--- config.mk ---
export PLATFORM = ihp-sg13g2
export DESIGN_NAME = mes_mtx_multi
export DESIGN_NICKNAME = d
export VERILOG_FILES = /design/src/rtl/mes_mtx_multi_pkg.sv /design/src/rtl/mes_mtx_multi_sync_edge_det.sv /design/src/rtl/mes_mtx_multi.sv
export SDC_FILE = /design/constraint.sdc
export NUM_CORES = 1
export LEC_CHECK = 0
export BUFFER_PORTS_ARGS = -buffer_cell sg13g2_buf_4
export CAP_MARGIN = 30
export CORE_ASPECT_RATIO = 2
export CORE_MARGIN = 17
export CORE_UTILIZATION = 50
export CTS_CLUSTER_DIAMETER = 200
export DETAILED_ROUTE_END_ITERATION = 8
export GPL_ROUTABILITY_DRIVEN = 1
export GPL_TIMING_DRIVEN = 0
export PLACE_DENSITY_LB_ADDON = 0.3
export SLEW_MARGIN = 20
export SYNTH_ARGS = -nofsm -noshare
export SYNTH_HDL_FRONTEND = slang
export SYNTH_SLANG_ARGS = --single-unit
--- constraint.sdc ---
create_clock -name clk -period 3.7 [get_ports clk]
set_input_delay 0.185 -clock clk [delete_from_list [all_inputs] [get_ports clk]]
set_output_delay 0.185 -clock clk [all_outputs]
set_load 0.03 [all_outputs]
--- src/rtl/mes_mtx_multi_pkg.sv ---
// Shared types for the multi-channel time-interval meter: FSM states, mode codes
// and the mode decoder that folds the spare code onto period measurement.
package mes_mtx_multi_pkg;

  typedef enum logic [1:0] {
    ST_IDLE = 2'd0,
    ST_ARM  = 2'd1,
    ST_MEAS = 2'd2
  } state_e;

  localparam logic [1:0] MODE_PER = 2'b00;
  localparam logic [1:0] MODE_FRQ = 2'b01;
  localparam logic [1:0] MODE_WID = 2'b10;

  typedef enum logic [1:0] {
    KIND_PER = 2'd0,
    KIND_FRQ = 2'd1,
    KIND_WID = 2'd2
  } kind_e;

  // Code 11 is not a separate measurement; it behaves exactly like period.
  function automatic kind_e decode_mode(input logic [1:0] mode);
    case (mode)
      MODE_FRQ: return KIND_FRQ;
      MODE_WID: return KIND_WID;
      default:  return KIND_PER;
    endcase
  endfunction

endpackage

--- src/rtl/mes_mtx_multi_sync_edge_det.sv ---
// Two-flop synchroniser for one asynchronous input, plus rise/fall pulses taken
// from the synchronised level against its one-cycle-delayed copy.
module mes_mtx_multi_sync_edge_det (
  input  logic clk,
  input  logic rst,
  input  logic din,
  output logic level,
  output logic rise,
  output logic fall
);

  logic s1_q, s1_d;
  logic s2_q, s2_d;
  logic s3_q, s3_d;

  always_comb begin
    s1_d = din;
    s2_d = s1_q;
    s3_d = s2_q;
  end

  always_ff @(posedge clk) begin
    if (rst) begin
      s1_q <= 1'b0;
      s2_q <= 1'b0;
      s3_q <= 1'b0;
    end else begin
      s1_q <= s1_d;
      s2_q <= s2_d;
      s3_q <= s3_d;
    end
  end

  assign level = s2_q;
  assign rise  = s2_q & ~s3_q;
  assign fall  = ~s2_q & s3_q;

endmodule

--- src/rtl/mes_mtx_multi.sv ---
// Multi-channel time-interval meter: period, frequency or high-pulse width of the
// selected asynchronous input, counted in ce ticks and published with valid/ovf.
module mes_mtx_multi
  import mes_mtx_multi_pkg::*;
#(
  parameter int NCH        = 4,
  parameter int W          = 16,
  parameter int GATE_TICKS = 10000
) (
  input  logic                     clk,
  input  logic                     rst,
  input  logic                     ce,
  input  logic [NCH-1:0]           mtx,
  input  logic [$clog2(NCH)-1:0]   sel,
  input  logic [1:0]               mode,
  input  logic                     hold,
  output logic [W-1:0]             result,
  output logic                     valid,
  output logic                     ovf,
  output logic                     front,
  output logic                     busy
);

  localparam int             SW       = $clog2(NCH);
  localparam int             GW       = $clog2(GATE_TICKS + 1);
  localparam logic [W-1:0]   CNT_MAX  = '1;
  localparam logic [GW-1:0]  GATE_END = GW'(GATE_TICKS);

  logic [NCH-1:0] lvl_v, rise_v, fall_v;

  for (genvar g = 0; g < NCH; g++) begin : g_det
    mes_mtx_multi_sync_edge_det u_det (
      .clk   (clk),
      .rst   (rst),
      .din   (mtx[g]),
      .level (lvl_v[g]),
      .rise  (rise_v[g]),
      .fall  (fall_v[g])
    );
  end

  logic lvl_sel, rise_sel, fall_sel;
  assign lvl_sel  = lvl_v[sel];
  assign rise_sel = rise_v[sel];
  assign fall_sel = fall_v[sel];

  state_e          state_q, state_d;
  logic [W-1:0]    cnt_q, cnt_d;
  logic [W-1:0]    ecnt_q, ecnt_d;
  logic [GW-1:0]   gate_q, gate_d;
  logic [W-1:0]    result_q, result_d;
  logic            valid_q, valid_d;
  logic            ovf_q, ovf_d;
  logic            front_q, front_d;
  logic [SW-1:0]   sel_prev_q, sel_prev_d;
  logic [1:0]      mode_prev_q, mode_prev_d;

  kind_e           kind;
  logic            chg;
  logic            cnt_add;
  logic            close_evt;
  logic [W:0]      cnt_inc;
  logic [W:0]      ecnt_inc;
  logic [W-1:0]    ecnt_sat;
  logic [GW-1:0]   gate_inc;
  logic            cnt_top;
  logic            gate_end;
  logic            pub;
  logic [W-1:0]    pub_val;
  logic            pub_ovf;

  assign kind = decode_mode(mode);
  assign chg  = (sel != sel_prev_q) || (mode != mode_prev_q);

  // Width counts only high time; the fall cycle itself closes the interval,
  // so its tick belongs to the pulse just like the closing tick of a period.
  assign cnt_add   = (kind == KIND_WID) ? (ce & (lvl_sel | fall_sel)) : ce;
  assign close_evt = (kind == KIND_WID) ? fall_sel : rise_sel;

  assign cnt_inc  = {1'b0, cnt_q} + (W+1)'(cnt_add);
  assign cnt_top  = (cnt_inc >= {1'b0, CNT_MAX});
  assign ecnt_inc = {1'b0, ecnt_q} + (W+1)'(rise_sel);
  assign ecnt_sat = ecnt_inc[W] ? CNT_MAX : ecnt_inc[W-1:0];
  assign gate_inc = gate_q + GW'(ce);
  assign gate_end = ce && (gate_inc == GATE_END);

  always_ff @(posedge clk) begin
    if (rst) begin
      state_q <= ST_IDLE;
    end else begin
      state_q <= state_d;
    end
  end

  always_comb begin
    state_d = state_q;
    case (state_q)
      ST_IDLE: state_d = ST_ARM;
      ST_ARM: begin
        if ((kind == KIND_FRQ) || rise_sel) state_d = ST_MEAS;
      end
      ST_MEAS: begin
        if ((kind != KIND_FRQ) && (cnt_top || (close_evt && (kind == KIND_WID))))
          state_d = ST_ARM;
      end
      default: state_d = ST_IDLE;
    endcase
    if (chg) state_d = ST_ARM;
  end

  // Counters run only in MEAS; everywhere else they sit at zero so a new
  // measurement always starts clean.
  always_comb begin
    cnt_d   = cnt_q;
    ecnt_d  = ecnt_q;
    gate_d  = gate_q;
    pub     = 1'b0;
    pub_val = '0;
    pub_ovf = 1'b0;
    if (state_q == ST_MEAS) begin
      if (kind == KIND_FRQ) begin
        gate_d = gate_inc;
        ecnt_d = ecnt_sat;
        if (gate_end) begin
          pub     = 1'b1;
          pub_val = ecnt_sat;
          pub_ovf = (ecnt_inc >= {1'b0, CNT_MAX});
          gate_d  = '0;
          ecnt_d  = '0;
        end
      end else begin
        cnt_d = cnt_inc[W-1:0];
        if (cnt_top) begin
          pub     = 1'b1;
          pub_val = CNT_MAX;
          pub_ovf = 1'b1;
          cnt_d   = '0;
        end else if (close_evt) begin
          pub     = 1'b1;
          pub_val = cnt_inc[W-1:0];
          cnt_d   = '0;
        end
      end
    end else begin
      cnt_d  = '0;
      ecnt_d = '0;
      gate_d = '0;
    end
    if (chg) begin
      pub    = 1'b0;
      cnt_d  = '0;
      ecnt_d = '0;
      gate_d = '0;
    end
  end

  always_comb begin
    valid_d     = pub & ~hold;
    result_d    = valid_d ? pub_val : result_q;
    ovf_d       = valid_d ? pub_ovf : ovf_q;
    front_d     = rise_sel;
    sel_prev_d  = sel;
    mode_prev_d = mode;
  end

  always_ff @(posedge clk) begin
    if (rst) begin
      cnt_q       <= '0;
      ecnt_q      <= '0;
      gate_q      <= '0;
      result_q    <= '0;
      valid_q     <= 1'b0;
      ovf_q       <= 1'b0;
      front_q     <= 1'b0;
      sel_prev_q  <= '0;
      mode_prev_q <= '0;
    end else begin
      cnt_q       <= cnt_d;
      ecnt_q      <= ecnt_d;
      gate_q      <= gate_d;
      result_q    <= result_d;
      valid_q     <= valid_d;
      ovf_q       <= ovf_d;
      front_q     <= front_d;
      sel_prev_q  <= sel_prev_d;
      mode_prev_q <= mode_prev_d;
    end
  end

  assign result = result_q;
  assign valid  = valid_q;
  assign ovf    = ovf_q;
  assign front  = front_q;
  assign busy   = (state_q == ST_ARM) || (state_q == ST_MEAS);

endmodule

--- ihp-sg13g2_excerpts/config.mk ---
# Some lines of ihp-sg13g2/config.mk
# The design's config.mk overrides what is set with ?=.
export DONT_USE_CELLS += \
sg13g2_lgcp_1 \
sg13g2_sighold \
sg13g2_slgcp_1 \
sg13g2_dfrbp_2
export MIN_ROUTING_LAYER    ?= Metal2
export MAX_ROUTING_LAYER    ?= Metal5
--- ihp-sg13g2_excerpts/tech.lef ---
# Some lines of ihp-sg13g2/lef/sg13g2_tech.lef
LAYER Metal1
  TYPE ROUTING ;
  DIRECTION HORIZONTAL ;
  PITCH 0.42 ;
  WIDTH 0.16 ;
END Metal1
LAYER Metal2
  TYPE ROUTING ;
  DIRECTION VERTICAL ;
  PITCH 0.48 ;
  WIDTH 0.20 ;
END Metal2
LAYER Metal3
  TYPE ROUTING ;
  DIRECTION HORIZONTAL ;
  PITCH 0.42 ;
  WIDTH 0.20 ;
END Metal3
LAYER Metal4
  TYPE ROUTING ;
  DIRECTION VERTICAL ;
  PITCH 0.48 ;
  WIDTH 0.20 ;
END Metal4
LAYER Metal5
  TYPE ROUTING ;
  DIRECTION HORIZONTAL ;
  PITCH 0.42 ;
  WIDTH 0.20 ;
END Metal5
# Some lines of ihp-sg13g2/lef/sg13g2_stdcell.lef
SITE CoreSite
  CLASS CORE ;
  SIZE 0.48 BY 3.78 ;
END CoreSite
--- ihp-sg13g2_excerpts/setRC.tcl ---
# Some lines of ihp-sg13g2/setRC.tcl
# kohm/um and pF/um, for estimates until the routed wires are extracted.
set_layer_rc -layer Metal2 -resistance 2.53519E-03 -capacitance 1.69121E-04
set_layer_rc -layer Metal3 -resistance 1.54329E-03 -capacitance 1.82832E-04
set_layer_rc -layer Metal4 -resistance 6.31424E-04 -capacitance 1.66454E-04
set_layer_rc -layer Metal5 -resistance 6.84051E-04 -capacitance 8.57431E-05
set_wire_rc -signal -resistance 2.07259E-03 -capacitance 1.73072E-04
set_wire_rc -clock -resistance 2.48603E-03 -capacitance 1.44812E-04
--- ihp-sg13g2_excerpts/cells.lib ---
/* An excerpt, not the whole library; the values are those that the flow read. It holds, for a
   selection of cell families, the type with the most total area after synthesis of run 1. Some
   cells of the worst setup path after synthesis of run 1 are included. Some of that path's arcs
   have their delay table, in full. Where several tables fit an arc's edges, the slowest sets its
   delay; tables that set no delay on this path are left out. The other tables are samples, cut to
   their first index points. Everything else is left out. */
/* ihp-sg13g2/lib/sg13g2_stdcell_typ_1p20V_25C.lib */
library (sg13g2_stdcell_typ_1p20V_25C) {
  delay_model : table_lookup;
  capacitive_load_unit (1,pf);
  leakage_power_unit : "1pW";
  time_unit : "1ns";
  voltage_unit : "1V";
  input_threshold_pct_fall : 50;
  input_threshold_pct_rise : 50;
  nom_temperature : 25;
  nom_voltage : 1.2;
  output_threshold_pct_fall : 50;
  output_threshold_pct_rise : 50;
  slew_lower_threshold_pct_fall : 20;
  slew_lower_threshold_pct_rise : 20;
  slew_upper_threshold_pct_fall : 80;
  slew_upper_threshold_pct_rise : 80;
  operating_conditions (sg13g2_stdcell_typ_1p20V_25C) {
    process : 1;
    temperature : 25;
    voltage : 1.2;
  }
  power_lut_template (POWER_7x7ds1) {
    variable_1 : input_transition_time;
    variable_2 : total_output_net_capacitance;
  }
  lu_table_template (TIMING_DELAY_7x7ds1) {
    variable_1 : input_net_transition;
    variable_2 : total_output_net_capacitance;
  }
  power_lut_template (passive_POWER_7x1ds1) {
    variable_1 : input_transition_time;
  }
  cell (sg13g2_a21o_1) {
    area : 12.7008;
    pin (X) {
      direction : "output";
      function : "((A1*A2)+B1)";
      timing () {
        related_pin : "A2";
        timing_sense : positive_unate;
        timing_type : combinational;
        when : "!B1";
        cell_fall (TIMING_DELAY_7x7ds1) {
          index_1 ("0.0186, 0.0966, 0.174, 0.3294, 0.6408, 1.263, 2.5074");
          index_2 ("0.001, 0.0234, 0.039, 0.0648, 0.108, 0.18, 0.3");
          values ( \
            "0.100553, 0.165033, 0.201213, 0.259171, 0.355489, 0.515701, 0.782203", \
            "0.131804, 0.196942, 0.23306, 0.291116, 0.387456, 0.548023, 0.814058", \
            "0.153553, 0.220067, 0.256482, 0.31468, 0.411171, 0.57123, 0.837844", \
            "0.18601, 0.25557, 0.292401, 0.350942, 0.447564, 0.607951, 0.87445", \
            "0.229472, 0.306266, 0.343796, 0.40263, 0.499519, 0.660145, 0.926723", \
            "0.282862, 0.371853, 0.412092, 0.472445, 0.56862, 0.728643, 0.996356", \
            "0.351107, 0.459021, 0.503041, 0.567354, 0.664991, 0.826321, 1.09324" \
          );
        }
      }
    }
    pin (A1) {
      direction : "input";
      capacitance : 0.00271758;
      rise_capacitance : 0.00270998;
      fall_capacitance : 0.00272519;
    }
    pin (A2) {
      direction : "input";
      capacitance : 0.00280734;
      rise_capacitance : 0.00285139;
      fall_capacitance : 0.00276328;
    }
    pin (B1) {
      direction : "input";
      capacitance : 0.00263163;
      rise_capacitance : 0.00269596;
      fall_capacitance : 0.00256731;
    }
  }
  cell (sg13g2_buf_2) {
    area : 9.072;
    pin (X) {
      direction : "output";
      function : "A";
      timing () {
        related_pin : "A";
        timing_sense : positive_unate;
        timing_type : combinational;
        cell_fall (TIMING_DELAY_7x7ds1) {
          index_1 ("0.0186, 0.0966, 0.174, 0.3294, 0.6408, 1.263, 2.5074");
          index_2 ("0.001, 0.0468, 0.078, 0.1296, 0.216, 0.36, 0.6");
          values ( \
            "0.0610477, 0.122568, 0.157706, 0.215185, 0.311077, 0.470558, 0.736255", \
            "0.0973287, 0.160149, 0.195372, 0.252816, 0.348678, 0.508213, 0.773823", \
            "0.121182, 0.185907, 0.221283, 0.278717, 0.374545, 0.533945, 0.799671", \
            "0.154834, 0.224317, 0.259635, 0.317004, 0.4127, 0.572011, 0.837483", \
            "0.200369, 0.278554, 0.314848, 0.371552, 0.466412, 0.625818, 0.890958", \
            "0.25536, 0.348347, 0.386094, 0.442896, 0.537948, 0.696205, 0.961124", \
            "0.323575, 0.436744, 0.478766, 0.539276, 0.635419, 0.794093, 1.05872" \
          );
        }
      }
    }
    pin (A) {
      direction : "input";
      capacitance : 0.00261926;
      rise_capacitance : 0.002663;
      fall_capacitance : 0.00257552;
    }
  }
  cell (sg13g2_dfrbpq_1) {
    area : 48.9888;
    cell_leakage_power : 510.516;
    pin (Q) {
      direction : "output";
      function : "IQ";
    }
    pin (CLK) {
      direction : "input";
      capacitance : 0.00276968;
      rise_capacitance : 0.00296935;
      fall_capacitance : 0.00253673;
      internal_power () {
        rise_power (passive_POWER_7x1ds1) {
          index_1 ("0.0186, 0.0966, 0.174");
          values ( \
            "0.0110468, 0.0106605, 0.0106869" \
          );
        }
      }
    }
    pin (D) {
      direction : "input";
      capacitance : 0.00141962;
      rise_capacitance : 0.00140953;
      fall_capacitance : 0.00142972;
    }
    pin (RESET_B) {
      direction : "input";
      capacitance : 0.00508666;
      rise_capacitance : 0.00509659;
      fall_capacitance : 0.00507838;
    }
    ff (IQ,IQN) {
      clear : "RESET_B'";
      clocked_on : "CLK";
      next_state : "D";
    }
  }
  cell (sg13g2_nand3b_1) {
    area : 12.7008;
    pin (Y) {
      direction : "output";
      function : "!(!A_N*B*C)";
      timing () {
        related_pin : "B";
        timing_sense : negative_unate;
        timing_type : combinational;
        cell_fall (TIMING_DELAY_7x7ds1) {
          index_1 ("0.0186, 0.0966, 0.174, 0.3294, 0.6408, 1.263, 2.5074");
          index_2 ("0.001, 0.0234, 0.039, 0.0648, 0.108, 0.18, 0.3");
          values ( \
            "0.0562315, 0.19242, 0.285745, 0.439816, 0.697499, 1.12695, 1.84265", \
            "0.0810279, 0.225939, 0.319727, 0.47418, 0.73225, 1.16213, 1.87851", \
            "0.0980159, 0.25704, 0.352557, 0.507577, 0.765987, 1.19567, 1.91296", \
            "0.121287, 0.31072, 0.413477, 0.572987, 0.832639, 1.26295, 1.97972", \
            "0.153734, 0.397579, 0.516569, 0.692803, 0.964421, 1.39853, 2.11516", \
            "0.200712, 0.527741, 0.677613, 0.888549, 1.195, 1.65775, 2.38904", \
            "0.271947, 0.712413, 0.913553, 1.18291, 1.56147, 2.09513, 2.89043" \
          );
        }
      }
    }
    pin (A_N) {
      direction : "input";
      capacitance : 0.00222256;
      rise_capacitance : 0.00225252;
      fall_capacitance : 0.00219259;
    }
    pin (B) {
      direction : "input";
      capacitance : 0.00297309;
      rise_capacitance : 0.00307879;
      fall_capacitance : 0.00286738;
    }
    pin (C) {
      direction : "input";
      capacitance : 0.00298984;
      rise_capacitance : 0.00311115;
      fall_capacitance : 0.00286853;
    }
  }
  cell (sg13g2_nor2b_1) {
    area : 9.072;
    cell_leakage_power : 130.258;
    pin (Y) {
      direction : "output";
      function : "!(A+!B_N)";
    }
    pin (A) {
      direction : "input";
      capacitance : 0.00292348;
      rise_capacitance : 0.00299738;
      fall_capacitance : 0.00284958;
    }
    pin (B_N) {
      direction : "input";
      capacitance : 0.00226593;
      rise_capacitance : 0.00229613;
      fall_capacitance : 0.00223574;
    }
  }
  cell (sg13g2_o21ai_1) {
    area : 9.072;
    cell_leakage_power : 126.64;
    pin (Y) {
      direction : "output";
      function : "!((A1+A2)*B1)";
      internal_power () {
        related_pin : "B1";
        rise_power (POWER_7x7ds1) {
          index_1 ("0.0186, 0.0966");
          index_2 ("0.001, 0.0234, 0.039");
          values ( \
            "0.00172614, 0.00224959, 0.00224182", \
            "0.00156982, 0.00200902, 0.00204874" \
          );
        }
      }
    }
    pin (A1) {
      direction : "input";
      capacitance : 0.00337155;
      rise_capacitance : 0.00346418;
      fall_capacitance : 0.00327892;
    }
    pin (A2) {
      direction : "input";
      capacitance : 0.0033406;
      rise_capacitance : 0.00352754;
      fall_capacitance : 0.00315366;
    }
    pin (B1) {
      direction : "input";
      capacitance : 0.00320963;
      rise_capacitance : 0.00329962;
      fall_capacitance : 0.00311964;
    }
  }
}
# Word-level counts from Yosys, hierarchy flattened
# Index checks and enable logic that the tools add are counted.
word_totals:
  out_inout_bits: 20
  input_bits: 12
  elab_cells: 109
  ff_bits: 83
op_classes:
  add_sub_neg: 3
  magnitude_cmp: 3
  eq_ne: 14
  bitwise: 21
  reduce_logical: 12
  muxes: 33
op_table:
  columns: ["op", "count"]
  rows:
  - ["$mux W16", 9]
  - ["$add A16 B1 Y17", 2]
  - ["$ge A17 B16 Y1 const B", 2]
  - ["$mux W1", 16]
  - ["$add A14 B1 Y14", 1]
  - ["$eq A14 B14 Y1 const B", 1]
  - ["$mux W14", 1]
  - ["$and A1 B1 Y1", 10]
  - ["$not A1 Y1", 10]
  - ["$bmux W1 S2", 3]
  - ["$eq A2 B1 Y1 const B", 3]
  - ["$eq A2 B2 Y1 const B", 3]
  - ["$ne A3 B3 Y1 const B", 2]
  - ["$pmux W2 S3", 1]
  - ["$logic_or A1 B1 Y1", 4]
  - ["$mux W2", 2]
  - ["$ne A2 B2 Y1", 2]
  - ["$ne A2 B2 Y1 const B", 2]
  - ["$pmux W2 S2", 1]
  - ["$reduce_and A2 Y1", 2]
  - ["$logic_and A1 B1 Y1", 3]
  - ["$lt A2 B3 Y1 const B", 1]
  - ["$reduce_or A3 Y1", 1]
  - ["$logic_not A2 Y1", 1]
  - ["other kinds (3)", 3]

# Longest topological paths before layout
# Gate-level depths: netlist of run 1.
logic_depth:
  word_depth: 14
  depth_mapped: 11
  ltp_nobuf: 7

# Cells and area by module
# A second synthesis of run 1 with hierarchy kept.
unflattened:
  hier_cells: 657
  hier_area_um2: 10066.1
by_module_without_submodules:
  columns: ["module", "n_inst", "cells_per_inst", "area_each_um2", "seq_area_each_um2"]
  rows:
  - ["mes_mtx_multi", 1, 621, 9224.2, 3478.2]
  - ["mes_mtx_multi_sync_edge_det", 4, 9, 210.5, 147.0]

# Worst setup path before layout of run 1
# Ideal clock, no wire load.
synth_timing:
  kind: "input -> register"
  startpoint: "in mode[1]"
  endpoint: "reg cnt_q[9]"
  n_path_buf: 4
  required_ps: 3573
  setup_ps: 127
  stages: 11
  arrival_time_ps: 1349
  setup_slack_ps: 2224
  cell_sequence: "buf_8 > nor2b_2 > nand4_1 > a21o_1 > buf_2 > a21o_1 > a221oi_1 > buf_4 > buf_8 > nand3b_1 > o21ai_1"
synth_via:
  elab_chain_len: 7
  word_cells_on_any_way: 14
  classes_between: "1 x add/sub; 1 x order compare; 5 x eq/ne; 5 x mux; 2 x reduce/logical"
synth_rtl:
  columns: ["item", "line_no", "rtl"]
  rows:
  - ["from (decl)", "mes_mtx_multi.sv:15", "input logic [1:0] mode,"]
  - ["$eq A2 B2 Y1 or $eq A2 B1 Y1 (tied branches)", "mes_mtx_multi_pkg.sv:23", "case (mode)"]
  - ["$pmux W2 S2", "mes_mtx_multi_pkg.sv:23", null]
  - ["$eq A2 B2 Y1", "mes_mtx_multi.sv:77, mes_mtx_multi.sv:78", null]
  - ["$mux W1", "mes_mtx_multi.sv:77", "assign cnt_add = (kind == KIND_WID) ? (ce & (lvl_sel | fall_sel)) : ce;"]
  - ["$add A16 B1 Y17", "mes_mtx_multi.sv:80", "assign cnt_inc = {1'b0, cnt_q} + (W+1)'(cnt_add);"]
  - ["$ge A17 B16 Y1 or $mux W16 (tied branches)", "mes_mtx_multi.sv:81, mes_mtx_multi.sv:138", null]
  - ["$mux W16", "mes_mtx_multi.sv:133", "if (cnt_top) begin"]
  - ["to (signal assigned)", "mes_mtx_multi.sv:178", "cnt_q <= cnt_d;"]
  - ["to (decl)", "mes_mtx_multi.sv:48", "logic [W-1:0] cnt_q, cnt_d;"]
# Several ways; a longest one is shown, not always the timed one.
# A chain may end at the register's enable or synchronous reset.

# Worst setup path after layout of run 1
layout_timing:
  startpoint: "reg mode_prev_q[1]"
  endpoint: "reg cnt_q[9]"
layout_via:
  elab_chain_len: 3
layout_rtl:
  columns: ["item", "line_no", "rtl"]
  rows:
  - ["from (decl)", "mes_mtx_multi.sv:56", "logic [1:0] mode_prev_q, mode_prev_d;"]
  - ["from (signal assigned)", "mes_mtx_multi.sv:186", "mode_prev_q <= mode_prev_d;"]
  - ["$ne A2 B2 Y1", "mes_mtx_multi.sv:73", "assign chg = (sel != sel_prev_q) || (mode != mode_prev_q);"]
  - ["$logic_or A1 B1 Y1", "mes_mtx_multi.sv:73", null]
  - ["$reduce_or A3 Y1 (no source line)", null, null]
# No other way between the ends.

# The excerpt's cells in the synthesized netlist of run 1
synth_cell_usage:
  columns: ["cell", "count", "area_um2"]
  rows:
  - ["dfrbpq_1", 83, 4066.1]
  - ["o21ai_1", 64, 580.6]
  - ["nor2b_1", 53, 480.8]
  - ["buf_2", 13, 117.9]
  - ["a21o_1", 7, 88.9]
  - ["nand3b_1", 5, 63.5]
  - ["types not in the excerpt (30)", 402, 3983.9]
  - ["all cells", 627, 9381.7]

# Cell delays on the worst setup path before layout of run 1
# Ideal clock, no wire load.
synth_path_start:
  kind: "input -> register"
  port_arrival_ns: 0.1850
synth_path_arcs:
  columns: ["cell", "arc", "edges", "input_slew_ns", "fanout", "load_cap_pF", "cell_delay_ns", "out_arrival_ns"]
  rows:
  - ["buf_8", "A to X", "rise to rise", 0.0000, 8, 0.0253, 0.0563, 0.2413]
  - ["nor2b_2", "B_N to Y", "rise to rise", 0.0253, 5, 0.0148, 0.1225, 0.3639]
  - ["nand4_1", "B to Y", "rise to fall", 0.0806, 2, 0.0088, 0.1551, 0.5190]
  - ["a21o_1", "A2 to X", "fall to fall", 0.1373, 1, 0.0026, 0.1479, 0.6668]
  - ["buf_2", "A to X", "fall to fall", 0.0278, 4, 0.0103, 0.0778, 0.7446]
  - ["a21o_1", "A2 to X", "fall to fall", 0.0294, 2, 0.0060, 0.1194, 0.8640]
  - ["a221oi_1", "A1 to Y", "fall to rise", 0.0367, 1, 0.0039, 0.1390, 1.0030]
  - ["buf_4", "A to X", "rise to rise", 0.1185, 9, 0.0335, 0.1481, 1.1512]
  - ["buf_8", "A to X", "rise to rise", 0.0534, 10, 0.0326, 0.0852, 1.2364]
  - ["nand3b_1", "B to Y", "rise to fall", 0.0311, 1, 0.0031, 0.0732, 1.3096]
  - ["o21ai_1", "B1 to Y", "fall to rise", 0.0561, 1, 0.0014, 0.0392, 1.3488]
synth_path_end:
  arrival_time_ns: 1.3488
  required_ns: 3.5726
  setup_slack_ns: 2.2238

==> load_flow_metrics.sql, run 1 <==
INSERT INTO impl_metrics (metric_group, metric, value, unit) VALUES
('status', 'outcome', 'finished, violations left', ''),
('status', 'failed_checks', 'max-fanout violations', ''),
('timing', 'slew_viol_final', '0', ''),
('drt', 'length_of_routed_metal3_wiring', '6590', 'um'),
('grt', 'number_of_antenna_violations_at_the_first_check_in_global_routing', '0', ''),
('synthesis', 'yosys.area.top_type_share', '43.3', '%'),
('clocking', 'cts_root_buf', 'sg13g2_buf_8', ''),
('drt', 'routed_via_density', '6.59', ''),
('timing', 'report.final.setup_viol', '0', ''),
('layout', 'diodes', '0', ''),
('floorplan', 'core', '0.0182', 'mm^2'),
('placement', 'placed_cell_area', '0.0106', 'mm^2'),
('floorplan', 'die-area', '0.0298', 'mm^2'),
('worst_setup_path', 'crit_path_from', 'mode_prev_q[1]', ''),
('placement', 'post-place-ws', '1.25', 'ns'),
('layout', 'nNetsFinal', '799', ''),
('worst_setup_path', 'worstSetupEndpointType', 'register', ''),
('floorplan', 'std_cell_rows', '50', ''),
('drt', 'remaining_drc_errors', '0', ''),
('drt', 'finalWirelength', '20800', 'um'),
('hold_path', 'startpoint_of_the_most_critical_hold_path', 'mtx[2]', ''),
('drt', 'metal4_wirelength', '2940', 'um'),
('pwr', 'power_per_cell_area', '199', 'mW/mm^2'),
('floorplan', 'floorplan.initialDensity', '51.5', '%'),
('worst_setup_path', 'critical_path.max_fanout', '8', ''),
('synthesis', 'synth.top_cells.by_area', 'sg13g2_dfrbpq_1 (43%), sg13g2_o21ai_1 (6.2%), sg13g2_nor2b_1 (5.1%)', ''),
('clocking', 'hold_buffers', '0', ''),
('clocking', 'cts_setup_buffers', '0', ''),
('drt', 'ant_nets', '0', ''),
('placement', 'post-dp-hpwl', '16700', 'um'),
('synthesis', 'netlist_instances', '627', ''),
('worst_setup_path', 'regToRegStartpoint', 'mode_prev_q[1]', ''),
('grt', 'grt_pass1_wl', '32300', 'um'),
('worst_setup_path', 'crit_type', 'register to register', ''),
('worst_setup_path', 'cp-start-kind', 'register', ''),
('worst_setup_path', 'arrival', '2.40', 'ns'),
('grt', 'grt_pass1_vias', '4662', ''),
('synthesis', 'synth.cell_area', '0.00938', 'mm^2'),
('synthesis', 'post_synth_num_cell_types', '36', ''),
('hold_path', 'worstHoldPathType', 'input port to register', ''),
('clocking', 'numCtsBuffers', '17', ''),
('timing', 'setup_ws', '1.47', 'ns'),
('pwr', 'p_leak', '491', 'nW'),
('grt', 'globalRouteTotalUtil', '9.92', '%'),
('timing', 'slew_headroom', '84.9', '%'),
('floorplan', 'die_height', '228', 'um'),
('layout', 'post_route_cells_drive_above_1_share', '9.90', '%'),
('timing', 'tightest_slew', '0.379', 'ns'),
('synthesis', 'synthDominantAreaCellType', 'sg13g2_dfrbpq_1', ''),
('timing', 'layout_min_cycle_time', '2.23', 'ns'),
('layout', 'stdcell_area', '0.0114', 'mm^2'),
('flow_run', 'number_of_max_capacitance_violations_reported', '0', ''),
('timing', 'period_share', '60.4', '%'),
('synthesis', 'synth_area_per_cell', '15.0', 'um^2'),
('floorplan', 'die-width', '131', 'um'),
('timing', 'rsz0062_at_grt', 'no', ''),
('timing', 'setup_tns', '0', 'ns'),
('synthesis', 'yosys_warnings', '1', ''),
('drt', 'drt-initial-drc-count', '557', ''),
('grt', 'grt-ovfl-total', '0', ''),
('drt', 'routedLengthmetal2', '11300', 'um'),
('timing', 'drv_fanout', '1', ''),
('layout', 'final_core_density', '62.7', '%'),
('clocking', 'tritoncts', 'done', ''),
('pwr', 'peakVddDrop', '2.81', 'mV'),
('clocking', 'clkTransAtPathRegs', '0.03', 'ns'),
('layout', 'area.growth.synth_to_final', '21.8', '%'),
('timing', 'achievable-frequency', '0.448', 'GHz'),
('grt', 'maximum_number_of_pins_on_one_net_before_global_route_repair', '17', ''),
('drt', 'vias', '5257', ''),
('drt', 'route.detailed.wl_per_inst', '26.1', 'um');
## report_power, final
| group | internal (mW) | total [mW] | switching, mW |
|---|---|---|---|
| combinational | 0.0319 | 0.0832 | 0.0512 |
| clock | 0.657 | 0.970 | 0.312 |
| sequential | 1.22 | 1.23 | 0.00281 |
| total | 1.91 | 2.28 | 0.366 |
## worst paths after layout
check | slack [ns] | to | cells after the start
setup / recovery | 1.47 | cnt_q[9] | 12
hold / removal | 0.04 | g_det[2].u_det.s1_q | 2
setup reg to reg | 1.47 | cnt_q[9] | 12
hold reg to reg | 0.26 | g_det[3].u_det.level | 1
## metal layers
metal | GRT usage, % | vias to the layer above
Metal1 | - | 2492
Metal3 | 10.3 | 405
Metal4 | 1.51 | 0
Metal2 | 30.9 | 2360
Metal5 | 0 | -
## cell usage in the layout, fill, tap and decap left out, types with 15 or more instances in the layout
| master | synthesis | final |
|---|---|---|
| sg13g2_nand2_1 | 54 | 54 |
| sg13g2_nor2b_1 | 53 | 53 |
| sg13g2_o21ai_1 | 64 | 64 |
| sg13g2_nor3_1 | 22 | 22 |
| sg13g2_xnor2_1 | 18 | 18 |
| sg13g2_a22oi_1 | 15 | 15 |
| sg13g2_buf_16 | 0 | 16 |
| sg13g2_nor2_1 | 45 | 45 |
| sg13g2_tiehi | 1 | 83 |
| sg13g2_nand4_1 | 31 | 31 |
| sg13g2_a21oi_1 | 38 | 38 |
| sg13g2_inv_1 | 17 | 30 |
| sg13g2_dfrbpq_1 | 83 | 83 |
| sg13g2_nand3_1 | 32 | 32 |
| sg13g2_and2_1 | 17 | 17 |
| sg13g2_buf_1 | 28 | 59 |
| sg13g2_buf_4 | 5 | 33 |
## Yosys cell counts (6+ instances only)
cell / instances
sg13g2_xnor2_1: 18
sg13g2_o21ai_1: 64
sg13g2_buf_8: 6
sg13g2_and4_1: 8
sg13g2_buf_1: 28
sg13g2_nor3_1: 22
sg13g2_dfrbpq_1: 83
sg13g2_buf_2: 13
sg13g2_a21o_1: 7
sg13g2_nand3_1: 32
sg13g2_and2_1: 17
sg13g2_nor2_1: 45
sg13g2_nand4_1: 31
sg13g2_nand2_1: 54
sg13g2_and3_1: 9
sg13g2_inv_1: 17
sg13g2_nand2b_1: 9
sg13g2_a21oi_1: 38
sg13g2_nor2b_1: 53
sg13g2_xor2_1: 13
sg13g2_a22oi_1: 15
sg13g2_or2_1: 10
## state kept, by name, indices dropped and copies added, names as in the netlist, 2 cells and up
| register | flops |
|---|---|
| g_det.u_det.s3_q | 4 |
| ecnt_q | 16 |
| result | 16 |
| gate_q | 14 |
| sel_prev_q | 2 |
| g_det.u_det.s1_q | 4 |
| mode_prev_q | 2 |
| cnt_q | 16 |
| g_det.u_det.level | 4 |
| state_q | 2 |
## worst max-delay path, stage by stage (launching register included)
cell	delay, ns
sg13g2_dfrbpq_1	0.17
sg13g2_xor2_1	0.12
sg13g2_nor4_2	0.30
sg13g2_nand3b_1	0.17
sg13g2_buf_4	0.12
sg13g2_buf_1	0.17
sg13g2_a221oi_1	0.16
sg13g2_buf_4	0.15
sg13g2_buf_1	0.20
sg13g2_buf_8	0.14
sg13g2_buf_1	0.20
sg13g2_nand3b_1	0.14
sg13g2_o21ai_1	0.06
## area by class of cell
type | instances | area [um^2]
fill | 957 | 6810
timing repair buffer | 59 | 631
clock buffer | 17 | 749
multi-input combinational | 473 | 4670
sequential | 83 | 4070
clock inverter | 13 | 70.8
buffer | 52 | 535
inverter | 18 | 99.8
tie | 83 | 602
## through the flow
step / power, mW / hold slack (ns) / instances
floorplan: 1.29 / 0.246 / 709
global placement: 1.31 / 0.249 / 737
detailed placement: 1.32 / 0.252 / 768
CTS: 2.29 / 0.0185 / 798
global route: 2.34 / 0.0148 / 798
finish: 2.28 / 0.0378 / 798
## cells by family (layout without fill, tap and decap cells)
kind of cell	Yosys count	after routing	synth area share, %
AND/OR/NAND/NOR	308	308	30.1
AO/OA/AOI/OAI	129	129	13.3
flip-flops	83	83	43.3
buffers and inverters	70	159	6.77
XOR/XNOR	31	31	4.80
multiplexers	5	5	1.61
other	1	83	0.0774
Note: power is estimated with default switching activity, not from simulation.
==> inputs of run 2 (changes only) <==
==> constraint.sdc (replaced) <==
create_clock -name clk -period 1.9 [get_ports clk]
set_input_delay 0.095 -clock clk [delete_from_list [all_inputs] [get_ports clk]]
set_output_delay 0.095 -clock clk [all_outputs]
set_load 0.03 [all_outputs]
==> load_flow_metrics.sql, run 2 (synthesis results as in run 1) <==
INSERT INTO impl_metrics (metric_group, metric, value, unit) VALUES
('status', 'outcome', 'finished, violations left', ''),
('status', 'failed_checks', 'max-fanout violations', ''),
('worst_setup_path', 'regToRegStartpoint', 'g_det[3].u_det.level', ''),
('grt', 'grt-ovfl-total', '0', ''),
('grt', 'maximum_number_of_pins_on_one_net_before_global_route_repair', '17', ''),
('timing', 'slew_headroom', '84.4', '%'),
('floorplan', 'ioPinCount', '32', ''),
('worst_setup_path', 'crit_path_from', 'g_det[3].u_det.level', ''),
('grt', 'number_of_antenna_violations_at_the_first_check_in_global_routing', '0', ''),
('timing', 'setup_tns', '0', 'ns'),
('drt', 'drt-initial-drc-count', '517', ''),
('placement', 'io_buffer_count', '28', ''),
('timing', 'finalClockSkew', '0.00769', 'ns'),
('drt', 'drtPass1Iterations', '5', ''),
('floorplan', 'std_cell_rows', '50', ''),
('worst_setup_path', 'path_common_cell', 'sg13g2_buf_2', ''),
('layout', 'diodes', '0', ''),
('drt', 'vias', '5349', ''),
('grt', 'globalRouteTotalUtil', '10.0', '%'),
('drt', 'routedLengthmetal2', '11400', 'um'),
('drt', 'routed_via_density', '6.46', ''),
('timing', 'report.final.setup_viol', '0', ''),
('timing', 'tightest_slew', '0.390', 'ns'),
('grt', 'grt_pass1_vias', '4719', ''),
('pwr', 'peakVddDrop', '5.52', 'mV'),
('drt', 'finalWirelength', '21400', 'um'),
('floorplan', 'well_tap_count', '0', ''),
('layout', 'area.growth.synth_to_final', '25.5', '%'),
('worst_setup_path', 'crit_type', 'register to register', ''),
('timing', 'drv_fanout', '1', ''),
('hold_path', 'worstHoldPathType', 'input port to register', ''),
('layout', 'layout.cells.most_common', 'sg13g2_tiehi', ''),
('pwr', 'p_leak', '473', 'nW'),
('timing', 'slew_viol_final', '0', ''),
('worst_setup_path', 'cp-start-kind', 'register', ''),
('clocking', 'htree_levels', '4', ''),
('pwr', 'power_per_cell_area', '378', 'mW/mm^2'),
('worst_setup_path', 'r2r-end', 'result[1]', ''),
('placement', 'place_congestion', '0.472', ''),
('floorplan', 'die_height', '228', 'um'),
('grt', 'grt_pass1_wl', '32600', 'um'),
('clocking', 'tritoncts', 'done', ''),
('worst_setup_path', 'arrival', '2.02', 'ns'),
('layout', 'final_core_density', '64.6', '%'),
('placement', 'post-dp-hpwl', '16700', 'um'),
('pwr', 'design_power_total', '4.45', 'mW'),
('worst_setup_path', 'timing.critical_path.cells', 'nor2b_1 > mux4_1 > buf_2 > buf_2 > a22oi_1 > nand2_2 > nor3_2 > buf_8 > buf_4 > buf_8 > buf_2 > o21ai_1 > nand3_1', ''),
('worst_setup_path', 'critical_path_end', 'result[1]', ''),
('drt', 'metal4_wirelength', '3340', 'um'),
('worst_setup_path', 'worst-r2r-cell-count', '13', ''),
('worst_setup_path', 'slowest_stage', 'sg13g2_dfrbpq_1', ''),
('layout', 'nNetsFinal', '829', ''),
('drt', 'route.detailed.wl_per_inst', '25.8', 'um'),
('clocking', 'numCtsBuffers', '17', ''),
('worst_setup_path', 'worst-endpoint-required', '2.08', 'ns'),
('worst_setup_path', 'worstSetupEndpointType', 'register', ''),
('clocking', 'clkTransAtPathRegs', '0.03', 'ns'),
('floorplan', 'die-width', '131', 'um'),
('drt', 'ant_nets', '0', ''),
('floorplan', 'die-area', '0.0298', 'mm^2'),
('timing', 'layout_min_cycle_time', '1.84', 'ns'),
('layout', 'post_route_cells_drive_above_1_share', '12.0', '%'),
('timing', 'finalHoldViolCount', '0', ''),
('clocking', 'cts_buffer_depth', '2', ''),
('clocking', 'clock_sink_count', '83', ''),
('floorplan', 'core', '0.0182', 'mm^2'),
('timing', 'worst_hold_slack', '0.0449', 'ns'),
('worst_setup_path', 'delay_contributed_by_the_slowest_stage_of_the_critical_path', '0.21', 'ns'),
('timing', 'achievable-frequency', '0.543', 'GHz'),
('timing', 'period_share', '96.9', '%'),
('clocking', 'worst_skew_pair.late_latency', '0.30', 'ns'),
('drt', 'length_of_routed_metal3_wiring', '6660', 'um'),
('flow_run', 'number_of_max_capacitance_violations_reported', '0', ''),
('drt', 'remaining_drc_errors', '0', ''),
('worst_setup_path', 'setup_slack_reg_to_reg', '0.06', 'ns'),
('clocking', 'cts_root_buf', 'sg13g2_buf_8', ''),
('floorplan', 'floorplan.initialDensity', '51.5', '%'),
('worst_setup_path', 'critical_path.max_fanout', '8', ''),
('layout', 'layout_common_cells', 'sg13g2_tiehi (83), sg13g2_dfrbpq_1 (80), sg13g2_buf_1 (72)', '');
==> run 2: cell count changes in the layout (fill, tap and decap cells not counted), moves of 3 or more <==
| cell | change |
|---|---|
| sg13g2_dfrbpq_2 | +3 |
| sg13g2_buf_4 | +5 |
| sg13g2_buf_2 | +6 |
| sg13g2_buf_1 | +13 |
| sg13g2_dlygate4sd3_1 | +5 |
| sg13g2_dfrbpq_1 | -3 |
==> run 2: worst min-delay path by stage <==
stage | start | endpoint | slack, ns | cells past startpoint
after global placement | mtx[3] | g_det[3].u_det.s1_q | 0.25 | 2
after detailed placement | mtx[0] | g_det[0].u_det.s1_q | 0.25 | 2
final | sel[0] | sel_prev_q[0] | 0.04 | 3
after CTS | sel[0] | sel_prev_q[0] | 0.02 | 3
after global routing | sel[0] | sel_prev_q[0] | 0.04 | 3
after floorplan | mtx[0] | g_det[0].u_det.s1_q | 0.19 | 1
==> run 2: repair_timing <==
| item | in CTS | in global routing |
|---|---|---|
| endpoints found under the hold margin | 5 | 0 |
| setup endpoints to repair | 24 | 25 |
| hold buffers | 5 | 0 |
| setup buffers | 7 | 18 |
| gates resized for setup | 7 | 17 |
| pin swaps | 4 | 12 |
==> run 2: worst max-delay path, delay by kind of cell, from the launching register on <==
family | cells | cell delay (ns)
buf+inv | 6 | 0.69
compound gates | 2 | 0.23
simple gates | 4 | 0.40
flops | 1 | 0.21
mux | 1 | 0.18
==> run 2: layer usage <==
metal	vias up	track usage (%)	share of wire [%]
Metal1	2549	-	-
Metal2	2397	30.9	53
Metal3	403	10.4	31
Metal4	0	1.92	16
Metal5	-	0	0
==> run 2: final cells by class <==
class,count,area (um^2)
clock inverters,13,70.8
tie cells,83,602
plain buffers,52,535
multi-input cells,473,4690
inverters,18,99.8
clock buffers,17,749
flip-flops and latches,83,4070
repair buffers,89,958
fillers,946,6460
==> run 2: metrics by stage <==
step           setup WS [ns]  area (um^2)  instances
2_1_floorplan          0.465         9980        709
3_3_place_gp           0.176        10400        737
3_5_place_dp          -0.462        10600        768
4_1_cts             0.000304        11600        810
5_1_grt              -0.0495        11800        828
6_report              0.0592        11800        828
==> run 2: power by group <==
group | switching (mW) | total, mW | internal [mW]
combinational | 0.103 | 0.175 | 0.0720
sequential | 0.00547 | 2.39 | 2.38
clock | 0.610 | 1.89 | 1.28
==> inputs of run 3 (changes only) <==
--- a/config.mk
+++ b/config.mk
@@ -6,10 +6,11 @@
 export NUM_CORES = 1
 export LEC_CHECK = 0
 export BUFFER_PORTS_ARGS = -buffer_cell sg13g2_buf_4
-export CAP_MARGIN = 30
+export CAP_MARGIN = 20
 export CORE_ASPECT_RATIO = 2
 export CORE_MARGIN = 17
 export CORE_UTILIZATION = 50
+export CTS_BUF_LIST = sg13g2_buf_4 sg13g2_buf_8 sg13g2_buf_16
 export CTS_CLUSTER_DIAMETER = 200
 export DETAILED_ROUTE_END_ITERATION = 8
 export GPL_ROUTABILITY_DRIVEN = 1
==> constraint.sdc (replaced) <==
create_clock -name clk -period 2.2 [get_ports clk]
set_input_delay 0.11 -clock clk [delete_from_list [all_inputs] [get_ports clk]]
set_output_delay 0.11 -clock clk [all_outputs]
set_load 0.03 [all_outputs]
==> load_flow_metrics.sql, run 3 (synthesis results as in run 1) <==
INSERT INTO impl_metrics (metric_group, metric, value, unit) VALUES
('pwr', 'p_leak', '486', 'nW'),
('clocking', 'worst_skew_pair.late_latency', '0.30', 'ns'),
('floorplan', 'die-width', '131', 'um'),
('clocking', 'clock_sink_count', '83', ''),
('timing', 'rsz0062_at_grt', 'no', ''),
('placement', 'post-place-cells', '768', ''),
('floorplan', 'ioPinCount', '32', ''),
('timing', 'achievable-frequency', '0.490', 'GHz'),
('layout', 'nNetsFinal', '806', ''),
('layout', 'layout_common_cells', 'sg13g2_dfrbpq_1 (83), sg13g2_tiehi (83), sg13g2_o21ai_1 (64)', ''),
('worst_setup_path', 'critical_path.max_fanout', '8', ''),
('worst_setup_path', 'timing.critical_path.cells', 'nor2b_1 > mux4_1 > a21o_1 > buf_2 > a21o_1 > a221oi_1 > buf_4 > buf_1 > buf_8 > buf_2 > nand3b_1 > o21ai_1', ''),
('drt', 'routed_via_density', '6.57', ''),
('timing', 'slew_headroom', '84.6', '%'),
('drt', 'drtPass1Iterations', '5', ''),
('timing', 'finalClockSkew', '0.00727', 'ns'),
('layout', 'area.growth.synth_to_final', '23.0', '%'),
('timing', 'drv_fanout', '1', ''),
('placement', 'place_congestion', '0.472', ''),
('grt', 'grt_pass1_vias', '4672', ''),
('floorplan', 'well_tap_count', '0', ''),
('worst_setup_path', 'worst-endpoint-required', '2.37', 'ns'),
('drt', 'ant_nets', '0', ''),
('drt', 'vias', '5287', ''),
('status', 'failed_checks', 'max-fanout violations', ''),
('timing', 'period_share', '92.8', '%'),
('grt', 'grt-ovfl-total', '0', ''),
('worst_setup_path', 'crit_type', 'register to register', ''),
('floorplan', 'std_cell_rows', '50', ''),
('clocking', 'clkTransAtPathRegs', '0.03', 'ns'),
('grt', 'number_of_antenna_violations_at_the_first_check_in_global_routing', '0', ''),
('drt', 'route.detailed.wl_per_inst', '26.0', 'um'),
('clocking', 'cts_root_buf', 'sg13g2_buf_8', ''),
('placement', 'post-dp-hpwl', '16700', 'um'),
('drt', 'routedLengthmetal2', '11500', 'um'),
('timing', 'layout_min_cycle_time', '2.04', 'ns'),
('timing', 'report.final.setup_viol', '0', ''),
('layout', 'diodes', '0', ''),
('pwr', 'peakVddDrop', '4.77', 'mV'),
('timing', 'finalHoldViolCount', '0', ''),
('drt', 'drt-initial-drc-count', '540', ''),
('clocking', 'numCtsBuffers', '17', ''),
('floorplan', 'die_height', '228', 'um'),
('drt', 'finalWirelength', '20900', 'um'),
('floorplan', 'die-area', '0.0298', 'mm^2'),
('clocking', 'tritoncts', 'done', ''),
('floorplan', 'floorplan.initialDensity', '51.5', '%'),
('pwr', 'power_per_cell_area', '333', 'mW/mm^2'),
('grt', 'grt_pass1_wl', '32400', 'um'),
('grt', 'globalRouteTotalUtil', '9.96', '%'),
('drt', 'remaining_drc_errors', '0', ''),
('drt', 'metal4_wirelength', '2840', 'um'),
('floorplan', 'core', '0.0182', 'mm^2'),
('layout', 'finalNonFillerCells', '805', ''),
('layout', 'stdcell_area', '0.0115', 'mm^2'),
('worst_setup_path', 'cp-start-kind', 'register', ''),
('layout', 'final_core_density', '63.3', '%'),
('timing', 'tightest_slew', '0.386', 'ns'),
('placement', 'post-place-ws', '-0.177', 'ns'),
('grt', 'maximum_number_of_pins_on_one_net_before_global_route_repair', '17', ''),
('worst_setup_path', 'delay_contributed_by_the_slowest_stage_of_the_critical_path', '0.27', 'ns'),
('placement', 'io_buffer_count', '28', ''),
('clocking', 'htree_levels', '4', ''),
('worst_setup_path', 'crit_family', 'buffers and inverters', ''),
('timing', 'setup_ws', '0.157', 'ns'),
('worst_setup_path', 'slowest_stage', 'sg13g2_mux4_1', ''),
('drt', 'length_of_routed_metal3_wiring', '6600', 'um'),
('status', 'outcome', 'finished, violations left', ''),
('layout', 'fill_cells', '949', ''),
('timing', 'slew_viol_final', '0', ''),
('clocking', 'cts_buffer_depth', '2', ''),
('layout', 'post_route_cells_drive_above_1_share', '10.4', '%'),
('worst_setup_path', 'critical_path.n_buffers_inverters', '5', ''),
('hold_path', 'worstHoldPathType', 'input port to register', ''),
('worst_setup_path', 'arrival', '2.21', 'ns'),
('placement', 'placed_cell_area', '0.0106', 'mm^2'),
('flow_run', 'number_of_max_capacitance_violations_reported', '0', ''),
('worst_setup_path', 'worstSetupEndpointType', 'register', '');
[run 3: cell type report]
type | count | area [um^2] | area share, %
inverter | 18 | 99.8 | 0.865
clock buffer | 17 | 749 | 6.49
sequential | 83 | 4070 | 35.2
clock inverter | 13 | 70.8 | 0.613
buffer | 52 | 535 | 4.64
tie | 83 | 602 | 5.22
multi-input combinational | 473 | 4680 | 40.5
timing repair buffer | 66 | 740 | 6.41
[run 3: routing by layer]
| layer | track usage, % | vias up | share of wire, % |
|---|---|---|---|
| Metal1 | - | 2505 | - |
| Metal2 | 30.9 | 2401 | 55 |
| Metal3 | 10.4 | 375 | 32 |
| Metal4 | 1.72 | 6 | 14 |
| Metal5 | 0 | - | 0.12 |
[run 3: tightest hold or removal path: stages]
cell and delay, ns:
sg13g2_buf_4 0.07, sg13g2_inv_2 0.09, sg13g2_nor2_1 0.06
[run 3: report_power, final]
part | switching (mW) | total, mW | internal [mW]
sequential | 0.00475 | 2.06 | 2.06
clock | 0.524 | 1.63 | 1.11
combinational | 0.0876 | 0.147 | 0.0590
[run 3: worst paths after layout]
check                            start                   end  slack, ns  depth (start not counted)
hold reg to reg    g_det[3].u_det.s1_q  g_det[3].u_det.level       0.26                          1
setup reg to reg  g_det[3].u_det.level             cnt_q[10]       0.16                         12
hold / removal                  sel[0]         sel_prev_q[0]       0.06                          3
setup / recovery  g_det[3].u_det.level             cnt_q[10]       0.16                         12
[run 3: timing repair]
item	CTS	global route
hold endpoints to repair	5	0
setup endpoints to repair	2	11
gates resized for setup	0	4
setup buffers	1	1
pin swaps	1	1
hold buffers	5	0
[run 3: metrics by stage]
step	total power, mW	hold WS, ns	setup TNS [ns]
5_1_grt	3.94	0.0567	0
3_5_place_dp	2.22	0.252	-1.02
2_1_floorplan	2.17	0.200	0
4_1_cts	3.86	0.0388	0
3_3_place_gp	2.20	0.249	0
6_report	3.84	0.0606	0
